[src/rtl/ram_port_arbiter.sv]
// Shares the single-port RAM between fetch (F, read-only) and load/store (D); one access in flight, gnt next cycle, rdata RD_LAT cycles after gnt.
// Loser keeps req high and is served at the next IDLE decision; define RAM_ARB_RR_EN for round-robin ties (default: D over F).
module ram_port_arbiter #(
    parameter int DATA_W = 16,
    parameter int ADDR_W = 8,
    parameter int RD_LAT = 1
) (
    input  logic              clk,
    input  logic              reset,
    input  logic              f_req,
    input  logic [ADDR_W-1:0] f_addr,
    output logic              f_gnt,
    output logic              f_rvalid,
    output logic [DATA_W-1:0] f_rdata,
    input  logic              d_req,
    input  logic              d_wr,
    input  logic [ADDR_W-1:0] d_addr,
    input  logic [DATA_W-1:0] d_wdata,
    output logic              d_gnt,
    output logic              d_rvalid,
    output logic [DATA_W-1:0] d_rdata,
    output logic [ADDR_W-1:0] ram_addr,
    output logic              ram_mwrite,
    output logic [DATA_W-1:0] ram_in,
    input  logic [DATA_W-1:0] ram_out,
    output logic              busy
);
    typedef enum logic [1:0] {IDLE, ISSUE, WAIT, RESP} state_t;

    state_t     state;
    logic       sel_d;
    logic       is_wr;
    logic [1:0] cnt;
    logic       pick_d;
    logic       resp_go;

`ifdef RAM_ARB_RR_EN
    logic last_d;
    assign pick_d = d_req && (!f_req || !last_d);
`else
    assign pick_d = d_req;
`endif

    // ram_out is valid on the edge that moves us into RESP
    assign resp_go = (state == ISSUE && !is_wr && RD_LAT == 1) ||
                     (state == WAIT && cnt == 2'd0);

    always_ff @(posedge clk or negedge reset) begin
        if (!reset) begin
            state      <= IDLE;
            sel_d      <= 1'b0;
            is_wr      <= 1'b0;
            cnt        <= 2'd0;
            f_gnt      <= 1'b0;
            d_gnt      <= 1'b0;
            f_rvalid   <= 1'b0;
            d_rvalid   <= 1'b0;
            f_rdata    <= '0;
            d_rdata    <= '0;
            ram_addr   <= '0;
            ram_in     <= '0;
            ram_mwrite <= 1'b0;
            busy       <= 1'b0;
`ifdef RAM_ARB_RR_EN
            last_d     <= 1'b0;
`endif
        end else begin
            f_gnt      <= 1'b0;
            d_gnt      <= 1'b0;
            f_rvalid   <= 1'b0;
            d_rvalid   <= 1'b0;
            ram_mwrite <= 1'b0;
            case (state)
                IDLE: begin
                    if (f_req || d_req) begin
                        state    <= ISSUE;
                        sel_d    <= pick_d;
                        is_wr    <= pick_d && d_wr;
                        ram_addr <= pick_d ? d_addr : f_addr;
                        d_gnt    <= pick_d;
                        f_gnt    <= !pick_d;
                        busy     <= 1'b1;
                        if (pick_d && d_wr) begin
                            ram_in     <= d_wdata;
                            ram_mwrite <= 1'b1;
                        end
`ifdef RAM_ARB_RR_EN
                        last_d   <= pick_d;
`endif
                    end
                end
                ISSUE: begin
                    if (is_wr) begin
                        state <= IDLE;
                        busy  <= 1'b0;
                    end else if (RD_LAT > 1) begin
                        state <= WAIT;
                        cnt   <= 2'(RD_LAT - 2);
                    end else begin
                        state <= RESP;
                    end
                end
                WAIT: begin
                    if (cnt == 2'd0) begin
                        state <= RESP;
                    end else begin
                        cnt <= cnt - 2'd1;
                    end
                end
                default: begin
                    state <= IDLE;
                    busy  <= 1'b0;
                end
            endcase
            if (resp_go) begin
                if (sel_d) begin
                    d_rdata  <= ram_out;
                    d_rvalid <= 1'b1;
                end else begin
                    f_rdata  <= ram_out;
                    f_rvalid <= 1'b1;
                end
            end
        end
    end
endmodule

[config.mk]
export PLATFORM = asap7
export DESIGN_NAME = ram_port_arbiter
export DESIGN_NICKNAME = d
export VERILOG_FILES = /design/src/rtl/ram_port_arbiter.sv
export SDC_FILE = /design/constraint.sdc
export NUM_CORES = 1
export LEC_CHECK = 0
export ABC_AREA = 0
export BUFFER_PORTS_ARGS = -buffer_cell BUFx2_ASAP7_75t_R
export CORE_MARGIN = 1.2
export CORE_UTILIZATION = 50
export CORNER = TC
export CTS_CLUSTER_SIZE = 25
export DETAILED_ROUTE_END_ITERATION = 12
export PLACE_DENSITY_LB_ADDON = 0.2
export SLEW_MARGIN = 20
export SYNTH_ARGS = -nofsm -noshare
export SYNTH_HDL_FRONTEND = slang
export SYNTH_SLANG_ARGS = --single-unit
[constraint.sdc]
# times in ps, capacitances in fF
create_clock -name clk -period 483 [get_ports clk]
set_clock_uncertainty 5 [all_clocks]
set_input_delay 0 -clock clk [delete_from_list [all_inputs] [get_ports clk]]
set_output_delay 0 -clock clk [all_outputs]
set_load 0.5 [all_outputs]
# Yosys cells after proc, flatten, opt, wreduce, memory -nomap -nowiden

Cells that the tools add are included.

Bitwise logic cells: 3
Mux-type cells: 19
Equal/unequal tests: 5
$add $sub $neg: 1
Reduce and logical (&&, ||, !) cells: 16

Operators with widths:

| kind                  | number |
|---|---|
| $mux W1               | 13 |
| $reduce_and A2 Y1     | 5 |
| $mux W8               | 1 |
| $mux W2               | 3 |
| $pmux W2 S3           | 1 |
| $reduce_and A3 Y1     | 2 |
| $logic_not A2 Y1      | 2 |
| $ne A2 B2 Y1 const B  | 2 |
| $logic_and A1 B1 Y1   | 3 |
| $not A1 Y1            | 3 |
| $pmux W1 S3           | 1 |
| $eq A2 B1 Y1 const B  | 1 |
| $eq A2 B2 Y1 const B  | 1 |
| $logic_not A1 Y1      | 2 |
| $logic_or A1 B1 Y1    | 2 |
| $ne A2 B1 Y1 const B  | 1 |
| $sub A2 B1 Y2 const B | 1 |

Register bits: 68
Logic and storage cells: 58
Output and inout port bits: 62

# Longest topological paths before layout

Gate-level depths: netlist of the first run.

Depth after elaboration: 4
Depth in mapped cells: 7

# Worst setup path before layout of the first run

No wires, ideal clock.

Path type: flip-flop to flip-flop
Start: reg state[0]
End: reg d_rdata[1]
Path slack: 237.2 ps
Arrival time: 212.3 ps
Setup time: 28.5 ps
Cell stages (with the launch flop): 6
Required time: 449.5 ps
Cells stage by stage: DFFASRHQNx1 INVx2 OR4x1 AO21x2 BUFx3 AOI22x1

Word-level cells in the longest chain between the ends: 4
Elaborated cells on any way between the ends: 6
Classes of those cells: eq/ne (2); reduce/logical (4)

RTL lines:

| element                                             | line   | source |
|---|---|---|
| start: declaration                                  | 30     | `state_t state;` |
| start signal: assignment                            | 50     | `state <= IDLE;` |
| start signal: assignment                            | 76     | `state <= ISSUE;` |
| start signal: assignment                            | 94     | `state <= IDLE;` |
| $eq A2 B1 Y1 / $eq A2 B2 Y1 (equally long branches) | 45, 46 |  |
| $logic_and A1 B1 Y1 (on tied branches)              | 45, 46 |  |
| $logic_or A1 B1 Y1 (*)                              | 45     | `assign resp_go = (state == ISSUE && !is_wr && RD_LAT == 1) \|\|` |
| $reduce_and A2 Y1 (no line) (*)                     | -      |  |
| end signal: assignment                              | 117    | `d_rdata <= ram_out;` |
| end: declaration                                    | 21     | `output logic [DATA_W-1:0] d_rdata,` |

Every way passes the cells marked *; elsewhere a longest branch is shown, timed or not.
A chain may end at the register's enable or synchronous reset.

# Worst setup path in the final report of the first run

Start: reg state[0]
End: reg d_rdata[11]

Same word-level chain as after synthesis.

==> metrics.md, run 1 <==
| Metric | Value |
|---|---|
| Worst skew pair latency | `64 ps` |
| GRT Total Usage | `9.568%` |
| Post-Synthesis Cells | `304` |
| Setup bufs post-CTS | `0` |
| First-pass GRT wire length | `1742 um` |
| Worst Setup Path Type | `reg2reg` |
| Maximum vdd ir drop | `0.004442 V` |
| Critical Path Source | `state[0]` |
| TritonCTS Buffers | `9` |
| Fin. Hold Viols | `0` |
| DR pass1 iterations | `5` |
| Netlist cell types | `26` |
| Clock network fraction of design power | `12.9%` |
| Synth Area per Inst | `0.1497 um^2` |
| GRT Residual Overflow | `0` |
| Rel. slew slack | `31.70%` |
| Placed cell areas | `57.52 um^2` |
| # setup viols final | `0` |
| Synth top area share | `56.63%` |
| WP data arrival | `378 ps` |
| GP Congestion | `0.5484` |
| Pre-CTS setup slack | `153.0 ps` |
| Worst r2r src | `state[0]` |
| Vias in the first global route | `3,833` |
| Cells on worst reg2reg path | `4` |
| Max-cap viol count | `0` |
| Vias | `4,310` |
| Sequential area share after synthesis | `56.63%` |
| Tcrit/Tclk final | `69.89%` |
| Routed wl M4 | `129 um` |
| P_sw | `298.7 uW` |
| Share of post-route cells with drive strength above 1 | `57.06%` |
| CTS H-Tree Depth | `3` |
| Post-DP HPWL | `710.2 um` |
| M2 WL | `367 um` |
| PwrDens | `11,800 nW/um^2` |
| Synth Cell Area | `45.52 um^2` |
| Pleak | `49.65 nW` |
| M3 Routed Length | `680 um` |
| CTS tree | `built` |
| CTS clk-pin slew, worst paths | `35 ps` |
| CORE AREA | `86.75 um^2` |
| Yosys top cell by area | `DFFASRHQNx1` |
| Yosys warning count | `1` |
| DRC viols | `0` |
| Starting density of the core | `52.47%` |
| Post-route insts no fill | `748` |
| Measured slew at the worst slew-check pin | `218.6 ps` |
| Largest net degree at the start of global routing | `41` |
| Fin nets | `728` |
| WL final | `1257 um` |
| Hold_ws | `4.705 ps` |
| DR WL/cell | `1.680 um` |
| Tmin final | `337.6 ps` |
| Die area | `142.6 um^2` |
| Max Clk Rate | `2962 MHz` |
| Final core occ | `84.29%` |
| Num rows | `34` |
| Register share of total power | `36.9%` |
| Internal power | `564.2 uW` |
| Endpoint of the lowest-slack register-to-register path | `d_rdata[11]` |
| Sw Ratio | `34.61%` |
| Pins Over Slew Limit | `0` |
| Reg-to-reg setup timing slack | `145 ps` |
| Clock buffer depth | `2` |
| Worst setup SP type | `flip-flop` |
| Largest cells by area after synthesis | `DFFASRHQNx1, INVx1, AND2x2` |
| Setup WS post-layout | `145.4 ps` |
| Vias per std cell | `5.762` |
| IO buf count | `114` |
| TritonCTS Sinks | `68` |
| #FFs+latches synth | `68` |
| Top-level port count | `115` |
| Die Y | `11.94 um` |
| Die Width | `11.94 um` |
| Setup repair after global routing missed its margin | `no` |
| Crit end category | `flip-flop` |
| Total power | `862.9 uW` |
| Most common cell after layout, fill and taps aside | `BUFx2` |
| Outcome | `completed` |
| # diodes | `0` |
| Power share of the combinational group | `50.1%` |
| Root Driver | `BUFx2` |
| Highest-count cells in the layout ignoring fill and taps | `BUFx2, INVx1, DFFASRHQNx1, TIEHIx1, AND2x2` |
| Worst setup endpoint | `d_rdata[11]` |
| Routed Antenna Nets | `0` |
| Final setup TNS | `0 ps` |
| First DRT Iteration DRCs | `73` |
| Worst path required time | `523 ps` |
| Hold Path Class | `in2reg` |
| Area Growth Syn to Fin | `60.63%` |
| Post-cts sizing count | `0` |
| Fin area | `73.12 um^2` |
| Inst Count DP | `540` |
| Crit path max fanout | `32` |
-- worst max-delay path, cell delays in order (launching register included) --
cell	delay, ps
DFFASRHQNx1	84
INVx2	21
OR4x1	49
NAND2x1	98
AO22x2	51
-- area by class of cell --
type,instances,area [um^2]
clock buffer,12,1.268
clock inverter,4,0.3353
fill,352,13.63
inverter,79,3.485
multi-input combinational,142,14.90
sequential,68,25.78
tap,68,1.983
tie,68,2.974
timing repair buffer,307,22.39
-- Yosys cell counts --
library cell,number
INVx2,2
INVx1,77
OR4x1,2
AOI21x1,8
AND3x1,3
AND2x2,33
AO32x1,1
OR3x1,1
BUFx4f,1
OA21x2,3
AOI22x1,1
AO22x1,15
BUFx3,7
AND2x4,1
BUFx6f,2
OAI21x1,3
TIEHIx1,1
AO22x2,17
NAND2x1,9
OA211x2,7
AO21x2,2
BUFx2,4
AO221x1,1
DFFASRHQNx1,68
AO21x1,19
NOR2x1,16
-- worst min path at each step --
stage	from	to	slack (ps)	depth (start not counted)
final	d_addr[7]	ram_addr[7]	5	5
after global placement	d_wdata[7]	ram_in[7]	20	2
after detailed placement	d_wdata[7]	ram_in[7]	20	2
after global routing	d_addr[7]	ram_addr[7]	0.5	5
after floorplan	reset	busy	-26	0
after CTS	ram_out[3]	f_rdata[3]	-37	3
-- per-layer routing --
layer  part of all wire (%)  global-route usage [%]
M2                       29                   18.73
M3                       54                   20.69
M4                       10                   3.034
M5                      6.3                   4.314
M6                        0                       0
M7                        0                       0
-- power groups by stage --
| stage | Clock [mW] | Combinational (mW) | Sequential, mW |
|---|---|---|---|
| after detailed placement | 0 | 0.352 | 0.322 |
| final | 0.112 | 0.433 | 0.319 |
| after global routing | 0.117 | 0.456 | 0.323 |
| after global placement | 0 | 0.346 | 0.321 |
| after CTS | 0.111 | 0.405 | 0.317 |
| after floorplan | 0 | 0.260 | 0.310 |
-- cells by family after synthesis --
family | synth area share (%)
flops | 56.63
buf+inv | 10.54
other cells | 0.09609
simple gates | 12.68
compound gates | 20.05
-- registers in the layout, indices dropped and copies added (netlist names), 2 cells and up --
signal,cells
d_rdata,16
f_rdata,16
ram_in,16
ram_addr,8
cnt,2
state,2
-- what timing repair did --
item / in CTS / in global routing
setup endpoints to repair: 0 / 0
hold buffers: 116 / 76
endpoints found under the hold margin: 103 / 45
No activity file was read; power rests on OpenSTA's default activity.
==> run 2, diff against run 1 <==
ABC_AREA = 1   (was 0)
clock period = 320 ps   (was 483 ps; I/O delays follow)
==> metrics.md, run 2 <==
| Metric | Value |
|---|---|
| GRT Total Usage | `8.843%` |
| Worst path required time | `359 ps` |
| Fin. Hold Viols | `0` |
| Top-level port count | `115` |
| #FFs+latches synth | `68` |
| Synth Area per Inst | `0.1499 um^2` |
| Setup repair after global routing missed its margin | `no` |
| TritonCTS Sinks | `68` |
| Highest-count cells in the layout ignoring fill and taps | `BUFx2, NAND2x1, DFFASRHQNx1, TIEHIx1, INVx1` |
| IO buf count | `114` |
| Max Clk Rate | `3221 MHz` |
| Multi-input gate area | `19.87 um^2` |
| DR WL/cell | `1.524 um` |
| Pins Over Slew Limit | `0` |
| GP Congestion | `0.5600` |
| Measured slew at the worst slew-check pin | `160.7 ps` |
| Top Registers | `d_rdata x16, f_rdata x16, ram_in x16` |
| Cell with the most instances after synthesis | `NAND2x1` |
| Filler instances | `436` |
| Pleak | `56.40 nW` |
| CP max stage cell | `DFFASRHQNx1` |
| Die Width | `12.41 um` |
| # setup viols final | `0` |
| Routed Antenna Nets | `0` |
| Post-Synthesis Cells | `334` |
| First-pass GRT wire length | `1744 um` |
| Hold Path Class | `in2reg` |
| Post-cts sizing count | `0` |
| Setup WS post-layout | `9.501 ps` |
| # diodes | `0` |
| Yosys top cell by area | `DFFASRHQNx1` |
| Top cells by count, synth | `NAND2x1, DFFASRHQNx1, INVx1` |
| CTS H-Tree Depth | `3` |
| Synth top area share | `51.49%` |
| Area Growth Syn to Fin | `56.46%` |
| Maximum vdd ir drop | `0.007038 V` |
| Vias per std cell | `5.349` |
| Num rows | `36` |
| TritonCTS Buffers | `9` |
| Vias | `4,215` |
| Tcrit/Tclk final | `97.03%` |
| Share of post-route cells with drive strength above 1 | `54.05%` |
| First DRT Iteration DRCs | `62` |
| DR pass1 iterations | `2` |
| CORE AREA | `96.58 um^2` |
| Crit end category | `flip-flop` |
| Final setup TNS | `0 ps` |
| Rel. slew slack | `49.78%` |
| WL final | `1201 um` |
| Worst skew pair latency | `61 ps` |
| Fin nets | `765` |
| Tmin final | `310.5 ps` |
| Max-cap viol count | `0` |
| Die Y | `12.41 um` |
| Synth Cell Area | `50.07 um^2` |
| Root Driver | `BUFx2` |
| Largest net degree at the start of global routing | `37` |
| Post-synthesis async set-or-reset flop share | `100.0%` |
| DRC viols | `0` |
| Post-DP HPWL | `705 um` |
| Top FF cell, synth | `DFFASRHQNx1` |
| CTS tree | `built` |
| Vias in the first global route | `3,855` |
| Die area | `153.9 um^2` |
| Inst Count DP | `584` |
| Sequential area share after synthesis | `51.49%` |
| Sequential cell area | `25.78 um^2` |
| Largest cells by area after synthesis | `DFFASRHQNx1, NAND2x1, NAND2x2` |
| Clock buffer depth | `2` |
| Final core occ | `81.11%` |
| Outcome | `completed` |
| Critical path's most frequent cell | `BUFx2` |
| Starting density of the core | `51.84%` |
| CP max stage delay | `91 ps` |
| Crit path max fanout | `33` |
| GRT Residual Overflow | `0` |
| WP data arrival | `350 ps` |
| Yosys warning count | `1` |
| PwrDens | `18,380 nW/um^2` |
| Post-route insts no fill | `788` |
| Worst setup SP type | `flip-flop` |
| Critical path cell sequence | `NAND2x1 > NOR2x2 > NAND2x2 > BUFx6f > NOR2x1 > BUFx2 > AOI21x1 > BUFx2` |
| CTS clk-pin slew, worst paths | `34 ps` |
| Pre-CTS setup slack | `43.50 ps` |
| Most common cell after layout, fill and taps aside | `BUFx2` |
| Netlist cell types | `25` |
| Worst Setup Path Type | `reg2reg` |
-- run 2: through the flow --
step	hold slack (ps)	area (um^2)	power, mW
6_report	4.782	78.34	1.440
5_1_grt	0.4045	78.34	1.500
4_1_cts	-46.44	73.50	1.389
3_5_place_dp	19.52	62.97	1.145
3_3_place_gp	18.76	62.97	1.136
2_1_floorplan	-26.16	53.00	0.9672
-- run 2: path summary, 6_finish.rpt --
kind | from | cells past startpoint | end | slack [ps]
worst max-delay path | state[1] | 8 | ram_in[15] | 10
worst min-delay path | ram_out[6] | 6 | d_rdata[6] | 5
worst max register to register | state[1] | 8 | ram_in[15] | 10
worst min register to register | busy | 1 | busy | 52
max in group asynchronous | reset | 5 | ram_in[12] | 252
min in group asynchronous | reset | 5 | f_rdata[1] | 12
-- run 2: where the power goes --
| group | internal (mW) | leakage (nW) | switching (mW) |
|---|---|---|---|
| registers | 0.421 | 11.9 | 0.0641 |
| logic | 0.377 | 42.6 | 0.411 |
| clock network | 0.0809 | 1.84 | 0.0847 |
-- run 2: metal layers --
layer	global-route usage, %	up-vias	routed length, um
M2	18.47	2220	370
M7	0	-	0
M5	3.269	0	82
M4	2.856	87	101
M3	18.70	248	647
M1	-	1660	-
M6	0	0	0
-- run 2: repair_timing --
| action | CTS | global route |
|---|---|---|
| endpoints found under the setup margin | 0 | 3 |
| hold endpoints to repair | 94 | 30 |
| setup buffers | 0 | 2 |
| hold buffers | 123 | 64 |
-- run 2: cell type report --
cell class	count	share of cell area, %
clock buffer	15	1.991
inverter	69	3.983
tie	68	3.797
tap	72	2.680
sequential	68	32.91
multi-input combinational	187	25.37
timing repair buffer	309	29.28
-- run 2: cells by family (layout without fill, tap and decap cells) --
group	after synthesis	count (layout)	share of synthesized area, %
AOI/OAI and AO/OA	41	41	8.853
xor gates and xnor gates	1	1	0.3203
buffers and inverters	78	393	8.736
DFF	68	68	51.49
other	1	68	0.08736
and+or+nand+nor	145	145	30.52
-- run 2: worst max-delay path, delay by kind of cell (launching register included) --
| family | cells | cell delay [ps] |
|---|---|---|
| flops | 1 | 91 |
| simple gates | 4 | 96 |
| compound gates | 1 | 11 |
| buf+inv | 3 | 82 |
==> run 3, diff against run 2 <==
CAP_MARGIN = 20   (was not set)
MAX_ROUTING_LAYER = M5   (was not set)
==> metrics.md, run 3 (synthesis results as in run 2) <==
| Metric | Value |
|---|---|
| Die area | `153.9 um^2` |
| Reg-to-reg setup timing slack | `5 ps` |
| Setup repair after global routing missed its margin | `no` |
| Hold Path Cell Cnt | `5` |
| Top Registers | `d_rdata x16, f_rdata x16, ram_in x16` |
| PwrDens | `18,260 nW/um^2` |
| Tcrit/Tclk final | `98.54%` |
| Routed Antenna Nets | `0` |
| Power share of the combinational group | `56.1%` |
| GRT Total Usage | `11.96%` |
| CTS clk-pin slew, worst paths | `37 ps` |
| First DRT Iteration DRCs | `66` |
| Most common cell after layout, fill and taps aside | `BUFx2` |
| Worst Setup Path Type | `reg2reg` |
| Vias per std cell | `5.282` |
| DRC viols | `0` |
| Filler instances | `423` |
| Worst skew pair latency | `64 ps` |
| Pleak | `57.48 nW` |
| Crit path max fanout | `33` |
| Fin nets | `785` |
| Cells on worst reg2reg path | `8` |
| Fin. Hold Viols | `0` |
| CP max stage delay | `94 ps` |
| Critical path cell sequence | `NAND2x1 > NOR2x2 > NAND2x2 > BUFx6f > NOR2x1 > BUFx2 > AOI21x1 > BUFx2` |
| TritonCTS Buffers | `9` |
| Starting density of the core | `51.84%` |
| Top-level port count | `115` |
| CTS tree | `built` |
| # setup viols final | `0` |
| M2 WL | `390 um` |
| Inst Count DP | `585` |
| Die Y | `12.41 um` |
| Rel. slew slack | `49.67%` |
| Num rows | `36` |
| Multi-input gate area | `19.87 um^2` |
| Root Driver | `BUFx2` |
| Worst setup SP type | `flip-flop` |
| Max-cap viol count | `0` |
| DR pass1 iterations | `4` |
| Highest-count cells in the layout ignoring fill and taps | `BUFx2, NAND2x1, DFFASRHQNx1, TIEHIx1, INVx1` |
| Worst path required time | `363 ps` |
| M3 Routed Length | `644 um` |
| Largest net degree at the start of global routing | `37` |
| Routed wl M4 | `90 um` |
| Final core occ | `82.41%` |
| Critical path's most frequent cell | `BUFx2` |
| Hold Path Class | `in2reg` |
| Max Clk Rate | `3171 MHz` |
| Total power | `1.453 mW` |
| GRT Residual Overflow | `0` |
| GP Congestion | `0.6166` |
| WP data arrival | `359 ps` |
| IO buf count | `114` |
| M4 Resource Use GR | `2.594%` |
| Area Growth Syn to Fin | `58.97%` |
| Crit end category | `flip-flop` |
| Post-route insts no fill | `809` |
| DR WL/cell | `1.494 um` |
| GR Util M3 | `19.52%` |
| Tmin final | `315.3 ps` |
| Vias | `4,273` |
| Post-cts sizing count | `0` |
| Sw Ratio | `39.99%` |
| Clock buffer depth | `2` |
| WL final | `1209 um` |
| Maximum vdd ir drop | `0.006673 V` |
| CP max stage cell | `DFFASRHQNx1` |
| First-pass GRT wire length | `1793 um` |
| Measured slew at the worst slew-check pin | `161.0 ps` |
| Internal power | `872.1 uW` |
| Share of post-route cells with drive strength above 1 | `55.36%` |
| M2 usage | `18.82%` |
| Busiest grt layer | `M3` |
| Final setup TNS | `0 ps` |
| Register share of total power | `33.8%` |
| P_sw | `581.2 uW` |
| Post-DP HPWL | `726.3 um` |
| Vias in the first global route | `3,865` |
| CTS H-Tree Depth | `3` |
| Clock network fraction of design power | `10.2%` |
| Outcome | `completed` |
| Pins Over Slew Limit | `0` |
| Sequential cell area | `25.78 um^2` |
| CORE AREA | `96.58 um^2` |
| Die Width | `12.41 um` |
| # diodes | `0` |
| TritonCTS Sinks | `68` |
[run 3: cell count changes in the layout (fill, tap and decap cells not counted)]
cell	delta
BUFx2	+19
BUFx8	-2
INVx4	+2
INVx5	+1
INVx3	+2
BUFx10	-1
[run 3: worst paths after layout]
path / end / startpoint
min in group asynchronous: f_rdata[3] / reset
worst max-delay path: ram_in[14] / state[0]
worst max register to register: ram_in[14] / state[0]
max in group asynchronous: ram_in[1] / reset
worst min register to register: busy / busy
worst min-delay path: ram_mwrite / d_wr
[run 3: critical path, delay by kind of cell, from the launching register on]
kind | cells | cell delay, ps
buffers and inverters | 3 | 81
AND/OR/NAND/NOR | 4 | 97
AO/OA/AOI/OAI | 1 | 12
flip-flops | 1 | 94
[run 3: layer usage]
| metal | share of wire, % | vias to the layer above |
|---|---|---|
| M7 | 0 | - |
| M6 | 0 | 0 |
| M2 | 32 | 2252 |
| M5 | 6.8 | 0 |
| M1 | - | 1701 |
| M4 | 7.4 | 83 |
| M3 | 53 | 237 |
[run 3: repair_timing]
item,in CTS,in global routing
endpoints found under the hold margin,98,73
hold buffers,123,84
setup buffers,0,1
setup endpoints to repair,0,1
[run 3: stage by stage]
step                hold slack [ps]  worst slack [ps]  instance area [um^2]
finish                        4.817             4.677                 79.59
global route                 0.8710            0.1888                 79.59
CTS                          -51.03             13.54                 73.38
detailed placement            19.42             43.83                 63.06
global placement              18.78             51.92                 63.06
floorplan                    -26.16             56.73                 53.00
[run 3: area by class of cell]
cell class              instances  area share [%]
repair buffers                329           30.65
multi-input cells             187           24.97
well taps                      72           2.638
flip-flops and latches         68           32.39
clock inverters                 5          0.5312
clock buffers                  11           1.172
inverters                      69           3.920
tie cells                      68           3.737
[run 3: power by group through the flow]
stage	combinational, mW	clock, mW	sequential [mW]
2_1_floorplan	0.477	0	0.490
3_3_place_gp	0.642	0	0.496
3_5_place_dp	0.649	0	0.499
4_1_cts	0.749	0.149	0.490
5_1_grt	0.861	0.158	0.497
6_report	0.815	0.148	0.491
